<file path="src/rtl/hilo_spec_buffer.sv">
// ---------------------------------------------------------------------------
// hilo_spec_buffer
//
// HI/LO register pair with an in-order speculative write buffer. Execute-stage
// HI/LO writes from up to LANES lanes per cycle are queued in a circular
// buffer. Commit retires the oldest entries into the architectural HI/LO.
// Flush discards everything still pending. Readers see the architectural
// value with all pending writes overlaid, oldest to youngest.
//
// Optional build macro: HILO_BYPASS_EN
//   When defined, hi_rdata/lo_rdata also overlay the writes accepted this
//   cycle, so a write is visible with 0-cycle latency. When it is undefined,
//   there is no combinational path from wr_* to the read data.
//
// Ports
//   clk         in   clock; all state is updated on posedge
//   resetn      in   asynchronous reset, active low
//   wr_valid    in   [LANES]        lane i enqueues one entry
//   wr_hi_en    in   [LANES]        entry of lane i writes HI
//   wr_lo_en    in   [LANES]        entry of lane i writes LO
//   wr_hi_data  in   [LANES*WIDTH]  HI data, lane i at [i*WIDTH +: WIDTH]
//   wr_lo_data  in   [LANES*WIDTH]  LO data, same packing
//   wr_ready    out  room for a full group of LANES entries (registered count)
//   commit_cnt  in   number of oldest entries to retire this cycle
//   flush       in   drop all pending entries and this cycle's incoming writes
//   hi_rdata    out  speculative HI
//   lo_rdata    out  speculative LO
//   hi_arch     out  committed HI
//   lo_arch     out  committed LO
//   pend_cnt    out  number of pending entries
//   err         out  sticky protocol error (over-commit or enqueue when full)
// ---------------------------------------------------------------------------
module hilo_spec_buffer #(
  parameter int WIDTH = 32,
  parameter int LANES = 2,
  parameter int DEPTH = 4
) (
  input  logic                         clk,
  input  logic                         resetn,
  input  logic [LANES-1:0]             wr_valid,
  input  logic [LANES-1:0]             wr_hi_en,
  input  logic [LANES-1:0]             wr_lo_en,
  input  logic [LANES*WIDTH-1:0]       wr_hi_data,
  input  logic [LANES*WIDTH-1:0]       wr_lo_data,
  output logic                         wr_ready,
  input  logic [$clog2(LANES+1)-1:0]   commit_cnt,
  input  logic                         flush,
  output logic [WIDTH-1:0]             hi_rdata,
  output logic [WIDTH-1:0]             lo_rdata,
  output logic [WIDTH-1:0]             hi_arch,
  output logic [WIDTH-1:0]             lo_arch,
  output logic [$clog2(DEPTH+1)-1:0]   pend_cnt,
  output logic                         err
);

  localparam int PW = $clog2(DEPTH);
  localparam int CW = $clog2(DEPTH+1);

  // Entry storage. Only slots inside [rd_ptr, rd_ptr+cnt) are meaningful, so
  // the storage itself needs no reset.
  logic [WIDTH-1:0] r_hi_mem [DEPTH];
  logic [WIDTH-1:0] r_lo_mem [DEPTH];
  logic [DEPTH-1:0] r_hi_en_mem;
  logic [DEPTH-1:0] r_lo_en_mem;

  logic [PW-1:0]    r_rd_ptr;
  logic [PW-1:0]    r_wr_ptr;
  logic [CW-1:0]    r_cnt;
  logic [WIDTH-1:0] r_hi_arch;
  logic [WIDTH-1:0] r_lo_arch;
  logic             r_err;

  logic [WIDTH-1:0] w_lane_hi   [LANES];
  logic [WIDTH-1:0] w_lane_lo   [LANES];
  logic [PW-1:0]    w_lane_slot [LANES];
  logic [CW-1:0]    w_in_cnt;

  logic             w_ready;
  logic             w_any_valid;
  logic             w_accept;
  logic             w_commit_over;
  logic [CW-1:0]    w_commit_req;
  logic [CW-1:0]    w_commit_n;
  logic [WIDTH-1:0] w_hi_arch_next;
  logic [WIDTH-1:0] w_lo_arch_next;
  logic [PW-1:0]    w_rd_ptr_next;
  logic [PW-1:0]    w_wr_ptr_next;
  logic [CW-1:0]    w_cnt_next;
  logic             w_err_set;
  logic [WIDTH-1:0] w_hi_spec;
  logic [WIDTH-1:0] w_lo_spec;

  genvar gi;
  generate
    for (gi = 0; gi < LANES; gi++) begin : g_lane
      assign w_lane_hi[gi] = wr_hi_data[gi*WIDTH +: WIDTH];
      assign w_lane_lo[gi] = wr_lo_data[gi*WIDTH +: WIDTH];
    end
  endgenerate

  // Valid lanes are packed into consecutive slots in ascending lane order:
  // each lane's slot is wr_ptr plus the number of valid lanes below it.
  always_comb begin
    logic [CW-1:0] v_run;
    v_run = '0;
    for (int i = 0; i < LANES; i++) begin
      w_lane_slot[i] = r_wr_ptr + v_run[PW-1:0];
      v_run          = v_run + CW'(wr_valid[i]);
    end
    w_in_cnt = v_run;
  end

  // Readiness looks only at the registered count, never at this cycle's commit.
  assign w_ready     = (CW'(DEPTH) - r_cnt) >= CW'(LANES);
  assign w_any_valid = |wr_valid;
  assign w_accept    = w_any_valid & w_ready & ~flush;

  // Over-commit is clamped to what is pending and flagged.
  always_comb begin
    w_commit_req  = CW'(commit_cnt);
    w_commit_over = (w_commit_req > r_cnt);
    w_commit_n    = w_commit_over ? r_cnt : w_commit_req;
  end

  // Retire oldest entries in order; later (younger) enables overwrite earlier.
  always_comb begin
    logic [PW-1:0] v_idx;
    w_hi_arch_next = r_hi_arch;
    w_lo_arch_next = r_lo_arch;
    for (int k = 0; k < LANES; k++) begin
      v_idx = r_rd_ptr + PW'(k);
      if (CW'(k) < w_commit_n) begin
        if (r_hi_en_mem[v_idx]) w_hi_arch_next = r_hi_mem[v_idx];
        if (r_lo_en_mem[v_idx]) w_lo_arch_next = r_lo_mem[v_idx];
      end
    end
  end

  // Order within a cycle: commit, then flush, then enqueue. A flush
  // realigns the write pointer to the post-commit read pointer. An enqueue
  // attempt swallowed by a flush is not counted as a protocol error.
  always_comb begin
    w_rd_ptr_next = r_rd_ptr + w_commit_n[PW-1:0];
    w_err_set     = w_commit_over | (w_any_valid & ~w_ready & ~flush);
    if (flush) begin
      w_wr_ptr_next = w_rd_ptr_next;
      w_cnt_next    = '0;
    end else if (w_accept) begin
      w_wr_ptr_next = r_wr_ptr + w_in_cnt[PW-1:0];
      w_cnt_next    = r_cnt - w_commit_n + w_in_cnt;
    end else begin
      w_wr_ptr_next = r_wr_ptr;
      w_cnt_next    = r_cnt - w_commit_n;
    end
  end

  // Speculative view: architectural value overlaid by pending entries,
  // oldest first, HI and LO resolved independently.
  always_comb begin
    logic [PW-1:0] v_idx;
    w_hi_spec = r_hi_arch;
    w_lo_spec = r_lo_arch;
    for (int k = 0; k < DEPTH; k++) begin
      v_idx = r_rd_ptr + PW'(k);
      if (CW'(k) < r_cnt) begin
        if (r_hi_en_mem[v_idx]) w_hi_spec = r_hi_mem[v_idx];
        if (r_lo_en_mem[v_idx]) w_lo_spec = r_lo_mem[v_idx];
      end
    end
`ifdef HILO_BYPASS_EN
    // Same-cycle accepted writes sit on top, youngest lane applied last.
    if (w_accept) begin
      for (int i = 0; i < LANES; i++) begin
        if (wr_valid[i] && wr_hi_en[i]) w_hi_spec = w_lane_hi[i];
        if (wr_valid[i] && wr_lo_en[i]) w_lo_spec = w_lane_lo[i];
      end
    end
`endif
  end

  always_ff @(posedge clk or negedge resetn) begin
    if (!resetn) begin
      r_rd_ptr  <= '0;
      r_wr_ptr  <= '0;
      r_cnt     <= '0;
      r_hi_arch <= '0;
      r_lo_arch <= '0;
      r_err     <= 1'b0;
    end else begin
      r_rd_ptr  <= w_rd_ptr_next;
      r_wr_ptr  <= w_wr_ptr_next;
      r_cnt     <= w_cnt_next;
      r_hi_arch <= w_hi_arch_next;
      r_lo_arch <= w_lo_arch_next;
      r_err     <= r_err | w_err_set;
    end
  end

  always_ff @(posedge clk) begin
    if (w_accept) begin
      for (int i = 0; i < LANES; i++) begin
        if (wr_valid[i]) begin
          r_hi_mem[w_lane_slot[i]]    <= w_lane_hi[i];
          r_lo_mem[w_lane_slot[i]]    <= w_lane_lo[i];
          r_hi_en_mem[w_lane_slot[i]] <= wr_hi_en[i];
          r_lo_en_mem[w_lane_slot[i]] <= wr_lo_en[i];
        end
      end
    end
  end

  assign wr_ready = w_ready;
  assign hi_rdata = w_hi_spec;
  assign lo_rdata = w_lo_spec;
  assign hi_arch  = r_hi_arch;
  assign lo_arch  = r_lo_arch;
  assign pend_cnt = r_cnt;
  assign err      = r_err;

endmodule

</file>
<file path="config.mk">
export PLATFORM = asap7
export DESIGN_NAME = hilo_spec_buffer
export DESIGN_NICKNAME = d
export VERILOG_FILES = /design/src/rtl/hilo_spec_buffer.sv
export SDC_FILE = /design/constraint.sdc
export NUM_CORES = 1
export LEC_CHECK = 0
export ABC_AREA = 1
export BUFFER_PORTS_ARGS = -buffer_cell BUFx4_ASAP7_75t_R
export CAP_MARGIN = 20
export CORE_AREA = 1 1 32.3 32.5
export CORNER = BC
export DETAILED_ROUTE_END_ITERATION = 6
export DIE_AREA = 0 0 33.3 33.5
export MAX_ROUTING_LAYER = M5
export PLACE_DENSITY = 0.63
export SLEW_MARGIN = 20
export SYNTH_ARGS = -nofsm -noshare
export SYNTH_HDL_FRONTEND = slang
export SYNTH_SLANG_ARGS = --single-unit
</file>
<file path="constraint.sdc">
# times in ps, capacitances in fF
create_clock -name clk -period 420 [get_ports clk]
set_input_delay 0 -clock clk [delete_from_list [all_inputs] [get_ports clk]]
set_output_delay 0 -clock clk [all_outputs]
set_load 0.5 [all_outputs]
</file>
==> results.md, run 1 <==
- Shortest period the worst path allows: 438.0 ps
- Cell area after layout: 533.9 um2
- Total of max-cap violations: 0
- Routed vias: 39072
- CTS Sinks: 336
- Yosys synthesis warning count: 1
- Critical path type: reg2out
- Remaining DRCs: 0
- Unrepaired setup endpoints after global routing: true
- Final worst clock skew: around 6.6 ps
- Insertion delay of the later-clocked pin in the worst-skew pair: 70 ps
- Floorplan row count: 116
- Post-Syn Area per Cell: 0.1136 um2
- Minimum setup slack in the final design: -17.96 ps
- RD Place Congestion: 0.7136
- Number of endpoints with negative hold slack in the final report: 1
- Count of nets after finishing: 4986
- Share of layout cells above drive strength 1: 35.62%
- Area growth from synthesis to layout: 22.27%
- Leakage power: approximately 0.33 uW
- H-tree level count: 1
- Final ANT Viol Nets: 0
- Detail-routed via count per cell: 7.587
- Final slew viol count: 0
- Leading post-synthesis cells by cell area: DFFHQNx1_ASAP7_75t_R (18%), AOI21x1_ASAP7_75t_R (13%), AO21x1_ASAP7_75t_R (11%), NAND2x1_ASAP7_75t_R (9.4%), NOR2x1_ASAP7_75t_R (9.1%)
- Fill cell instance count of the final layout: 5267
- Number of placed cells counting well taps: 4229
- Number of library cell types mapped by synthesis: 36
- Height of the die: 33.50 um
- Chip Width: 33.30 um
- # port buffers: 271
- Area of the die: roughly 1100 um2
- Initial cell density of the core: roughly 45%
- Routed length per placed instance: 2.706 um
- Crit. End Element: output port
- Std-Cell Core Area: around 980 um2
- Vias in the first global route: 33409
- PD cells: 28000 nW/um2
- Core occupancy in the finished layout: a little over half
- Total CTS buffers: 21
- Drt pass-1 iters: 5
- DP Area: 459.6 um2
- Endpoint arrival time on the critical path: 438 ps
- # diodes: 0
- Total wirelength of the detailed-routed design: 13.94 mm
- Post-synthesis cell type with the largest combined area: DFFHQNx1_ASAP7_75t_R
- Worst-Margin Slew: 283.7 ps
- Timing-limited maximum frequency: 2283 MHz
- Final clock period utilization by the worst path: 104.3%
- GRT overflow: 0
- Worst-case headroom to the max-slew limit: between 10% and 20%
- Number of I/O pins: 272
- CP startpoint kind: flip-flop
- Count of placed standard cells in the final layout, fillers left out: 5150
- Global-route wire length before repair: approximately 20 mm
- Clock Root Buffer: BUFx8_ASAP7_75t_R
- Path depth of the worst reg2reg path: 12
- Final HPWL DP: 9.768 mm
- Violated checks: hold timing, setup timing
- Worst hold margin: -0.04356 ps
- Hold/Removal Path Class: in2async
- Total routing usage reported by global routing: 18.95%
- DRC violation total after the first TritonRoute iteration: 764
- Setup bufs post-CTS: 0
- Fraction of post-synthesis cell area in the top cell type by area: 17.63%
- Clock tree from TritonCTS: done
- Setup TNS after final layout: -54.44 ps
- Maximum fanout along the worst path: 87
- Pin count of the biggest net entering global routing: 102
- Count of endpoints failing setup in the final report: 7
- Worst vdd rail ir drop: approximately 13 mV
- Maximum number of buffers from clock root to sink: 3
- Number of register bits inferred by synthesis: 336
- Run status: finished, violations left
- Share of the yosys chip area belonging to registers: 23.88%
- Gate count after technology mapping: 3845
- Clock transition at the register clock pins on the worst setup and hold paths after CTS: 14 ps
- Endpoint required time on the critical path: 420 ps
- Post-synthesis instance area: between 400 and 500 um2
## placed cells by master (no fill, tap or decap), types with 5 or more instances in the layout
cell                     instances
BUFx2_ASAP7_75t_R              888
AO21x1_ASAP7_75t_R             544
AOI21x1_ASAP7_75t_R            488
NAND2x1_ASAP7_75t_R            462
NOR2x1_ASAP7_75t_R             448
OAI21x1_ASAP7_75t_R            290
BUFx4_ASAP7_75t_R              272
DFFHQNx1_ASAP7_75t_R           264
INVx1_ASAP7_75t_R              232
AND2x2_ASAP7_75t_R             208
OA21x2_ASAP7_75t_R             135
OAI22x1_ASAP7_75t_R             92
OR2x2_ASAP7_75t_R               75
DFFASRHQNx1_ASAP7_75t_R         72
TIEHIx1_ASAP7_75t_R             72
AOI211x1_ASAP7_75t_R            67
OR4x1_ASAP7_75t_R               51
BUFx3_ASAP7_75t_R               40
BUFx6f_ASAP7_75t_R              29
AND3x1_ASAP7_75t_R              24
BUFx16f_ASAP7_75t_R             19
NAND2x2_ASAP7_75t_R             11
INVx2_ASAP7_75t_R                9
NOR2x2_ASAP7_75t_R               9
AOI22x1_ASAP7_75t_R              8
XOR2x2_ASAP7_75t_R               7
NAND3x1_ASAP7_75t_R              5
## cell type report
cell class	count	area, um2	share of cell area, %
multi-input cells	2939	297.2	55.66
flip-flops and latches	336	104.3	19.53
repair buffers	1229	100.8	18.88
inverters	247	11.21	2.100
well taps	291	8.486	1.589
clock buffers	30	7.727	1.447
tie cells	72	3.149	0.5898
clock inverters	6	1.094	0.2048
## through the flow
stage	worst slack [ps]	total power (uW)	hold WS, ps
6_report	-17.96	14950	-0.04356
5_1_grt	-5.010	15420	0.1414
4_1_cts	0.3122	14720	-32.23
3_5_place_dp	73.27	13130	14.26
3_3_place_gp	74.26	13080	12.67
2_1_floorplan	168.3	11170	-16.90
## metal layers
layer  vias up  wire length (um)  part of all wire, %  global-route usage [%]
M1       14853                 -                    -                       -
M2       21058              5954                   43                   39.24
M3        2844              5588                   40                   24.10
M4         317              2038                   15                   6.334
M5           0               357                  2.6                   2.325
M6           0                 0                    0                       -
M7           -                 0                    0                       -
## worst max-delay path, cell delays in order, from the launching register on
cell	delay [ps]
DFFASRHQNx1_ASAP7_75t_R	48
BUFx6f_ASAP7_75t_R	30
BUFx3_ASAP7_75t_R	66
AND2x2_ASAP7_75t_R	34
AO21x1_ASAP7_75t_R	19
AOI21x1_ASAP7_75t_R	20
NAND2x1_ASAP7_75t_R	16
AOI21x1_ASAP7_75t_R	13
OAI21x1_ASAP7_75t_R	15
AOI21x1_ASAP7_75t_R	11
BUFx4_ASAP7_75t_R	20
## cell usage after synthesis
library cell and n:
AO21x1_ASAP7_75t_R 544, AOI21x1_ASAP7_75t_R 488, NAND2x1_ASAP7_75t_R 470, NOR2x1_ASAP7_75t_R 455, OAI21x1_ASAP7_75t_R 290, DFFHQNx1_ASAP7_75t_R 264
BUFx2_ASAP7_75t_R 250, INVx1_ASAP7_75t_R 237, AND2x2_ASAP7_75t_R 209, OA21x2_ASAP7_75t_R 135, OAI22x1_ASAP7_75t_R 92, OR2x2_ASAP7_75t_R 75
DFFASRHQNx1_ASAP7_75t_R 72, AOI211x1_ASAP7_75t_R 67, OR4x1_ASAP7_75t_R 51, BUFx3_ASAP7_75t_R 49, AND3x1_ASAP7_75t_R 25, BUFx4f_ASAP7_75t_R 13
INVx2_ASAP7_75t_R 9, AOI22x1_ASAP7_75t_R 8, XOR2x2_ASAP7_75t_R 7, BUFx6f_ASAP7_75t_R 5, NAND3x1_ASAP7_75t_R 5, AO32x1_ASAP7_75t_R 4
BUFx4_ASAP7_75t_R 4, NAND2x2_ASAP7_75t_R 3, OA22x2_ASAP7_75t_R 3, NOR2x2_ASAP7_75t_R 2, NOR3x1_ASAP7_75t_R 2, AO221x1_ASAP7_75t_R 1
AO31x2_ASAP7_75t_R 1, BUFx5_ASAP7_75t_R 1, FAx1_ASAP7_75t_R 1, INVx4_ASAP7_75t_R 1, OR3x1_ASAP7_75t_R 1, TIEHIx1_ASAP7_75t_R 1
## final timing paths
check | start | end | slack (ps)
worst max-delay path | r_rd_ptr[0] | lo_rdata[20] | -18
max in group asynchronous | resetn | lo_arch[13] | 371
worst min register to register | r_hi_mem[2][26] | r_hi_mem[2][26] | 42
min in group clk | wr_lo_data[63] | r_lo_mem[1][31] | 2
worst min-delay path | resetn | lo_arch[12] | -0.04
worst max register to register | pend_cnt[1] | r_hi_mem[1][23] | 52
## cells by family after synthesis
group	synth area share, %
AO/OA/AOI/OAI	41.15
AND/OR/NAND/NOR	26.36
buffers and inverters	8.303
flip-flops	23.88
XOR/XNOR	0.2571
adder cells (fa/ha/maj)	0.04674
other	0.01002
## what timing repair did
action	4_1_cts	5_1_grt
gates resized for setup	1	18
hold endpoints to repair	310	57
endpoints found under the setup margin	9	48
hold buffers	855	29
## registers in the layout, indices dropped and copies added (netlist names)
register,flops
err,1
hi_arch,32
pend_cnt,3
r_rd_ptr,2
lo_arch,32
r_hi_en_mem,4
r_lo_mem,128
r_wr_ptr,2
r_hi_mem,128
r_lo_en_mem,4
## where the power goes
group	total, uW	switching, uW	internal, uW
Sequential	3120	761	2360
Clock	1010	486	525
Combinational	10800	6020	4800
Total	15000	7270	7680
Note: power is estimated with default switching activity, not from simulation.
==> inputs of run 2 (changes only) <==
==> config.mk (replaced) <==
export PLATFORM = asap7
export DESIGN_NAME = hilo_spec_buffer
export DESIGN_NICKNAME = d
export VERILOG_FILES = /design/src/rtl/hilo_spec_buffer.sv
export SDC_FILE = /design/constraint.sdc
export NUM_CORES = 1
export LEC_CHECK = 0
export ABC_AREA = 1
export BUFFER_PORTS_ARGS = -buffer_cell BUFx3_ASAP7_75t_R
export CAP_MARGIN = 20
export CORE_AREA = 1 1 34.2 34.4
export CORNER = BC
export DETAILED_ROUTE_END_ITERATION = 6
export DIE_AREA = 0 0 35.2 35.4
export PLACE_DENSITY = 0.58
export SLEW_MARGIN = 20
export SYNTH_ARGS = -nofsm -noshare
export SYNTH_HDL_FRONTEND = slang
export SYNTH_SLANG_ARGS = --single-unit
==> results.md, run 2 (synthesis gave the netlist of run 1 again) <==
- Pin count of the biggest net entering global routing: 105 (+2.9%)
- Count of placed standard cells in the final layout, fillers left out: 5270 (+2.3%)
- Worst-Margin Slew: 289.5 ps (+5.797 ps)
- M3 routed wirelength: 5.851 mm (+4.7%)
- GRT overflow: 0 (unchanged)
- Maximum number of buffers from clock root to sink: 3 (unchanged)
- Final worst clock skew: 7.830 ps (+1.186 ps)
- Insertion delay of the later-clocked pin in the worst-skew pair: 73 ps (+2 ps)
- Total routing usage reported by global routing: 12.73% (-6.2 points)
- Final clock period utilization by the worst path: 97.87% (-6.4 points)
- Most frequent standard cell in the layout excluding fill and tap cells: BUFx2_ASAP7_75t_R
- Most frequent cells in the layout: BUFx2_ASAP7_75t_R (977), AO21x1_ASAP7_75t_R (544), AOI21x1_ASAP7_75t_R (488), NAND2x1_ASAP7_75t_R (470), NOR2x1_ASAP7_75t_R (448)
- Clock share of power: 6.9% (about the same)
- DRC violation total after the first TritonRoute iteration: 618 (-19%)
- Combinational power share: 72.5% (about the same)
- Height of the die: 35.40 um (+5.7%)
- Worst vdd rail ir drop: 13.07 mV (+4.4%)
- Unrepaired setup endpoints after global routing: false
- Hold/Removal Path Class: in2reg
- Run status: completed
- Maximum fanout along the worst path: 70 (-20%)
- Drt pass-1 iters: 5 (unchanged)
- Total of max-cap violations: 0 (unchanged)
- Critical path type: reg2out
- Routed vias: 39142 (+0.18%)
- Final ANT Viol Nets: 0 (unchanged)
- Pre-CTS setup slack: 68.62 ps (-4.652 ps)
- Vias in the first global route: 33398 (-0.033%)
- H-tree level count: 1 (unchanged)
- Routed length per placed instance: 2.587 um (-4.4%)
- Switching share of power: 48.40% (-0.21 points)
- Internal power component: 7595 uW (-1.2%)
- Total CTS buffers: 21 (unchanged)
- Clock transition at the register clock pins on the worst setup and hold paths after CTS: 16 ps (+2 ps)
- Floorplan row count: 123 (+6.0%)
- Total power of the final layout: 14720 uW (-1.6%)
- Setup TNS after final layout: 0 ps (+54.44 ps)
- RD Place Congestion: 0.5958 (-17%)
- Number of placed cells counting well taps: 4253 (+0.57%)
- Clock Root Buffer: BUFx8_ASAP7_75t_R
- Initial cell density of the core: 39.66% (-4.9 points)
- Fill cell instance count of the final layout: 5951 (+13%)
- Switching power summed over all nets: 7123 uW (-2.0%)
- Global-route wire length before repair: 19.84 mm (-2.2%)
- Clock tree from TritonCTS: done
- Sum of routed wire segments on M2: 5.702 mm (-4.2%)
- Final HPWL DP: 9.551 mm (-2.2%)
- Area growth from synthesis to layout: 23.22%
- Worst-case headroom to the max-slew limit: 9.521% (-1.8 points)
- Share of layout cells above drive strength 1: 36.80% (+1.2 points)
- PD cells: 27350 nW/um2 (-2.3%)
- Minimum setup slack in the final design: 8.940 ps (+26.90 ps)
- # port buffers: 271 (unchanged)
- Detail-routed via count per cell: 7.427 (-2.1%)
- Count of nets after finishing: 5088 (+2.0%)
- Count of endpoints failing setup in the final report: 0 (-7)
- Chip Width: 35.20 um (+5.7%)
- Total wirelength of the detailed-routed design: 13.64 mm (-2.2%)
- CP startpoint kind: flip-flop
- CTS Sinks: 336 (unchanged)
- Area taken by flip-flops and latches: 104.3 um2 (unchanged)
- Biggest cell delay along the critical path: 63 ps (-3 ps)
- Number of I/O pins: 272 (unchanged)
- Std-Cell Core Area: 1101 um2 (+12%)
- Endpoint arrival time on the critical path: 411 ps (-27 ps)
- Ordered cell list for the critical path: XOR2x2 -> INVx6 -> BUFx3 -> NOR2x1 -> AO21x1 -> AOI21x1 -> OAI21x1 -> AOI21x1 -> BUFx3
- Number of endpoints with negative hold slack in the final report: 0 (-1)
- Part of the power in registers: 20.5% (-0.4 points)
- Shortest period the worst path allows: 411.1 ps (-26.90 ps)
- Multi-input combinational cell area: 296.6 um2 (-0.18%)
- Endpoint required time on the critical path: 420 ps (about the same)
- Crit. End Element: output port
- # diodes: 0 (unchanged)
- Leakage power: 0.3273 uW (+0.49%)
- Timing-limited maximum frequency: 2433 MHz (+6.5%)
- Area of the die: 1246 um2 (+12%)
- Final slew viol count: 0 (unchanged)
- Critical-path top delay cell: DFFASRHQNx1_ASAP7_75t_R
- Remaining DRCs: 0 (unchanged)
- M4 Wirelength: 1.790 mm (-12%)
run 2: cell count changes in the layout (fill, tap and decap cells not counted), moves of 4 or more:
cell / change
BUFx2_ASAP7_75t_R: +89
BUFx3_ASAP7_75t_R: +280
BUFx4_ASAP7_75t_R: -271
BUFx6f_ASAP7_75t_R: +4
INVx3_ASAP7_75t_R: +4
NAND2x1_ASAP7_75t_R: +8
NAND2x2_ASAP7_75t_R: -8
run 2: path summary, 6_finish.rpt:
kind / slack [ps] / cells after the start / start / to
setup reg to reg: 55 / 10 / pend_cnt[2] / r_hi_mem[1][13]
hold reg to reg: 41 / 1 / r_hi_mem[1][26] / r_hi_mem[1][26]
setup / recovery: 9 / 9 / r_rd_ptr[1] / hi_rdata[22]
max in group asynchronous: 320 / 11 / resetn / err
hold / removal: 2 / 7 / wr_lo_data[36] / r_lo_mem[3][4]
min in group asynchronous: 12 / 9 / resetn / hi_arch[6]
run 2: cell type report:
| cell class | count | area share (%) |
|---|---|---|
| Tie cell | 72 | 0.5852 |
| Timing Repair Buffer | 1331 | 19.51 |
| Clock buffer | 27 | 1.401 |
| Tap cell | 308 | 1.669 |
| Clock inverter | 10 | 0.2547 |
| Multi-Input combinational cell | 2939 | 55.13 |
| Inverter | 247 | 2.081 |
| Sequential cell | 336 | 19.38 |
run 2: metal layers:
layer / GRT usage [%] / part of all wire (%)
M2: 33.49 / 42
M3: 22.61 / 43
M4: 4.561 / 13
M5: 1.913 / 2.1
M6: 0 / 0
M7: 0 / 0
run 2: stage by stage:
step	instance area (um2)	hold slack [ps]	utilization (%)
global placement	457.1	13.63	41.52
CTS	529.1	-41.07	48.05
finish	538.1	1.860	48.87
floorplan	439.8	-16.90	-
global route	538.1	0.3919	48.87
detailed placement	457.1	13.69	41.52
run 2: power groups by stage:
stage	clock network (uW)	registers, uW	logic, uW
after detailed placement	0	3050	9890
after CTS	1020	3010	10500
after global placement	0	3050	9840
after floorplan	0	2930	8240
after global routing	1060	3060	11100
final	1020	3020	10700
run 2: worst max-delay path, delay by kind of cell (launching register included):
family | cells | cell delay [ps]
buffers and inverters | 3 | 87
AOI/OAI and AO/OA | 4 | 65
DFF | 1 | 63
xor gates and xnor gates | 1 | 41
and+or+nand+nor | 1 | 16
run 2: what timing repair did:
item	CTS	global route
hold endpoints to repair	348	162
setup buffers	3	0
cloned	0	0
gates resized for setup	1	2
setup endpoints to repair	10	22
hold buffers	860	115
==> inputs of run 3 (changes only) <==
--- a/config.mk
+++ b/config.mk
@@ -5,13 +5,12 @@
 export SDC_FILE = /design/constraint.sdc
 export NUM_CORES = 1
 export LEC_CHECK = 0
-export ABC_AREA = 1
 export BUFFER_PORTS_ARGS = -buffer_cell BUFx3_ASAP7_75t_R
 export CAP_MARGIN = 20
-export CORE_AREA = 1 1 34.2 34.4
+export CORE_AREA = 1 1 32.5 32.7
 export CORNER = BC
 export DETAILED_ROUTE_END_ITERATION = 6
-export DIE_AREA = 0 0 35.2 35.4
+export DIE_AREA = 0 0 33.5 33.7
 export PLACE_DENSITY = 0.58
 export SLEW_MARGIN = 20
 export SYNTH_ARGS = -nofsm -noshare
==> results.md, run 3 <==
- Run status: finished, violations left
- Violated checks: slew limit, setup timing
- Final slew viol count: 41 (+41)
- Area of the die: 1129 um2 (-9.4%)
- Floorplan row count: 117 (-4.9%)
- Final HPWL DP: 7.977 mm (-16%)
- Leading cell types by count after synthesis: NAND2x1_ASAP7_75t_R (462), OA211x2_ASAP7_75t_R (442), AO21x1_ASAP7_75t_R (425), INVx1_ASAP7_75t_R (291), DFFHQNx1_ASAP7_75t_R (264)
- Critical-path top delay cell: OA211x2_ASAP7_75t_R
- Total routing usage reported by global routing: 12.34% (-0.39 points)
- RD Place Congestion: 0.5786 (-2.9%)
- H-tree level count: 1 (unchanged)
- Critical path buffers and inverters: 3 (unchanged)
- Final clock period utilization by the worst path: 103.5% (+5.6 points)
- Pre-CTS setup slack: 73.49 ps (+4.867 ps)
- Kind of cell adding the most delay to the critical path: compound AO/OA/AOI/OAI gates
- Yosys synthesis warning count: 1 (unchanged)
- Critical Path Most Common Cell: BUFx3_ASAP7_75t_R
- Height of the die: 33.70 um (-4.8%)
- Chip Width: 33.50 um (-4.8%)
- Most frequently used flop master after synthesis: DFFHQNx1_ASAP7_75t_R
- Total wirelength of the detailed-routed design: 12.21 mm (-10%)
- Fraction of synthesis flops using an asynchronous set or reset pin: 21.43% (unchanged)
- Biggest cell delay along the critical path: 71 ps (+7 ps)
- Endpoint required time on the critical path: 420 ps (about the same)
- Crit. End Element: output port
- # port buffers: 271 (unchanged)
- Clock Root Buffer: BUFx8_ASAP7_75t_R
- Timing-limited maximum frequency: 2301 MHz (-5.4%)
- Number of endpoints with negative hold slack in the final report: 0 (unchanged)
- Number of library cell types mapped by synthesis: 47 (+31%)
- Most frequent standard cell in the layout excluding fill and tap cells: BUFx2_ASAP7_75t_R
- Count of endpoints failing setup in the final report: 5 (+5)
- Share of layout cells above drive strength 1: 48.97% (+12 points)
- Ordered cell list for the critical path: BUFx3 -> BUFx6f -> OA211x2 -> AO21x1 -> OR3x1 -> AND4x1 -> AO221x1 -> BUFx3
- Most frequent cells in the layout: BUFx2_ASAP7_75t_R (982), NAND2x1_ASAP7_75t_R (461), OA211x2_ASAP7_75t_R (442), AO21x1_ASAP7_75t_R (425), BUFx3_ASAP7_75t_R (308)
- CP startpoint kind: flip-flop
- Gate count after technology mapping: 3382 (-12%)
- Minimum setup slack in the final design: -14.65 ps (-23.59 ps)
- Global-route wire length before repair: 17.75 mm (-11%)
- Critical path type: reg2out
- Worst-case headroom to the max-slew limit: -8.102% (-18 points)
- Pin count of the biggest net entering global routing: 154 (+47%)
- Drt pass-1 iters: 6 (+1)
- Post-synthesis instance area: 393.3 um2 (-9.9%)
- Most repeated cell in the gate-level netlist after synthesis: NAND2x1_ASAP7_75t_R
- Leading post-synthesis cells by cell area: DFFHQNx1_ASAP7_75t_R (20%), OA211x2_ASAP7_75t_R (13%), NAND2x1_ASAP7_75t_R (10%), AO21x1_ASAP7_75t_R (9.5%), DFFASRHQNx1_ASAP7_75t_R (6.9%)
- Number of I/O pins: 272 (unchanged)
- Share of the yosys chip area belonging to registers: 26.51% (+2.6 points)
- Fraction of post-synthesis cell area in the top cell type by area: 19.57% (+1.9 points)
- Worst-case register-to-register setup slack: 25 ps (-29 ps)
- Count of nets after finishing: 4601 (-9.6%)
- Routed length per placed instance: 2.561 um (-1.0%)
- Post-Syn Area per Cell: 0.1163 um2 (+2.4%)
- CTS Sinks: 336 (unchanged)
- Worst vdd rail ir drop: 8.535 mV (-35%)
- Final worst clock skew: 8.803 ps (+0.9736 ps)
- # diodes: 0 (unchanged)
- Shortest period the worst path allows: 434.7 ps (+23.59 ps)
- Maximum number of buffers from clock root to sink: 3 (unchanged)
- Routed vias: 36701 (-6.2%)
- PD cells: 24050 nW/um2 (-12%)
- Initial cell density of the core: 39.62% (-0.043 points)
- Post-synthesis cell type with the largest combined area: DFFHQNx1_ASAP7_75t_R
- Std-Cell Core Area: 992.8 um2 (-9.8%)
- Worst-Margin Slew: 345.9 ps (+56.39 ps)
- Unrepaired setup endpoints after global routing: false
- Clock tree from TritonCTS: done
- Total CTS buffers: 21 (unchanged)
- Final ANT Viol Nets: 0 (unchanged)
- Number of placed cells counting well taps: 3744 (-12%)
- Count of placed standard cells in the final layout, fillers left out: 4767 (-9.5%)
- GRT overflow: 0 (unchanged)
- Worst hold margin: 2.231 ps (+0.3703 ps)
- Insertion delay of the later-clocked pin in the worst-skew pair: 74 ps (about the same)
- Detail-routed via count per cell: 7.699 (+3.7%)
- Hold/Removal Path Class: in2reg
- Clock transition at the register clock pins on the worst setup and hold paths after CTS: 15 ps (about the same)
- DRC violation total after the first TritonRoute iteration: 976 (+58%)
- Vias in the first global route: 31290 (-6.3%)
- Endpoint arrival time on the critical path: 435 ps (+24 ps)
- Core occupancy in the finished layout: 49.33% (+0.46 points)
- Total of max-cap violations: 0 (unchanged)
- Number of register bits inferred by synthesis: 336 (unchanged)
- Leakage power: 0.2998 uW (-8.4%)
- Area growth from synthesis to layout: 24.52%
- Maximum fanout along the worst path: 113 (+61%)
- Remaining DRCs: 0 (unchanged)
[run 3: changes by cell type in the layout (fill, tap and decap cells not counted), moves of 61 or more]
| cell | delta |
|---|---|
| AND2x2_ASAP7_75t_R | -85 |
| NOR2x1_ASAP7_75t_R | -420 |
| AO21x1_ASAP7_75t_R | -119 |
| AOI21x1_ASAP7_75t_R | -267 |
| AOI211x1_ASAP7_75t_R | -63 |
| AO221x1_ASAP7_75t_R | +61 |
| AND3x1_ASAP7_75t_R | +103 |
| OAI22x1_ASAP7_75t_R | -79 |
| OAI21x1_ASAP7_75t_R | -232 |
| OA211x2_ASAP7_75t_R | +442 |
[run 3: logic make-up after synthesis]
family | synth area share, %
DFF | 26.51
adders and majority gates | 0.1186
buffers and inverters | 10.33
AOI/OAI and AO/OA | 42.86
xor gates and xnor gates | 0.4078
other | 0.01112
and+or+nand+nor | 19.76
[run 3: final timing paths]
path / from / end / depth (start not counted)
max in group asynchronous: resetn / pend_cnt[0] / 8
max reg2reg: pend_cnt[1] / r_lo_mem[0][23] / 9
min reg2reg: r_lo_mem[1][6] / r_lo_mem[1][6] / 1
max: r_rd_ptr[0] / lo_rdata[26] / 8
min in group asynchronous: resetn / lo_arch[24] / 7
min: wr_hi_data[28] / r_hi_mem[1][28] / 7
[run 3: repair_timing]
item | CTS | global route
hold endpoints to repair | 364 | 103
endpoints found under the setup margin | 0 | 11
resized for setup | 0 | 0
setup buffers | 0 | 4
hold buffers | 757 | 225
[run 3: routing by layer]
| metal | share of wire [%] | wire length [um] | vias up | global-route usage, % |
|---|---|---|---|---|
| M7 | 0 | 0 | - | 0 |
| M6 | 0 | 0 | 0 | 0 |
| M5 | 2.1 | 262 | 0 | 2.309 |
| M4 | 11 | 1346 | 243 | 2.548 |
| M3 | 45 | 5508 | 2202 | 22.72 |
| M2 | 42 | 5093 | 20131 | 32.84 |
| M1 | - | - | 14125 | - |
[run 3: area by class of cell]
cell class | instances | area, um2
fill | 5541 | 503.0
multi-input combinational | 2413 | 248.6
sequential | 336 | 104.3
timing repair buffer | 1319 | 103.2
inverter | 298 | 13.24
tap | 293 | 8.544
clock buffer | 30 | 8.194
tie | 72 | 3.149
clock inverter | 6 | 0.5978
[run 3: power by group]
group          internal [uW]  leakage, uW  switching [uW]
Clock                    560      0.00858             486
Sequential              2260       0.0467             689
Combinational           4240        0.245            3550
[run 3: per-stage QoR]
| stage | total power, uW | setup TNS [ps] | instance area [um2] |
|---|---|---|---|
| 3_3_place_gp | 10020 | 0 | 408.6 |
| 3_5_place_dp | 10050 | 0 | 408.7 |
| 4_1_cts | 11560 | 0 | 472.7 |
| 5_1_grt | 12170 | 0 | 489.8 |
| 6_report | 11780 | -51.05 | 489.8 |
| 2_1_floorplan | 8925 | 0 | 396.4 |
[run 3: worst reg2reg max path, stage delays in order (launching register included)]
cell and delay (ps):
DFFASRHQNx1_ASAP7_75t_R 74, INVx2_ASAP7_75t_R 20, OR3x1_ASAP7_75t_R 33, AND3x4_ASAP7_75t_R 39, BUFx6f_ASAP7_75t_R 41, AND2x2_ASAP7_75t_R 105, AO32x1_ASAP7_75t_R 34, BUFx2_ASAP7_75t_R 14
AO21x1_ASAP7_75t_R 15, BUFx2_ASAP7_75t_R 14
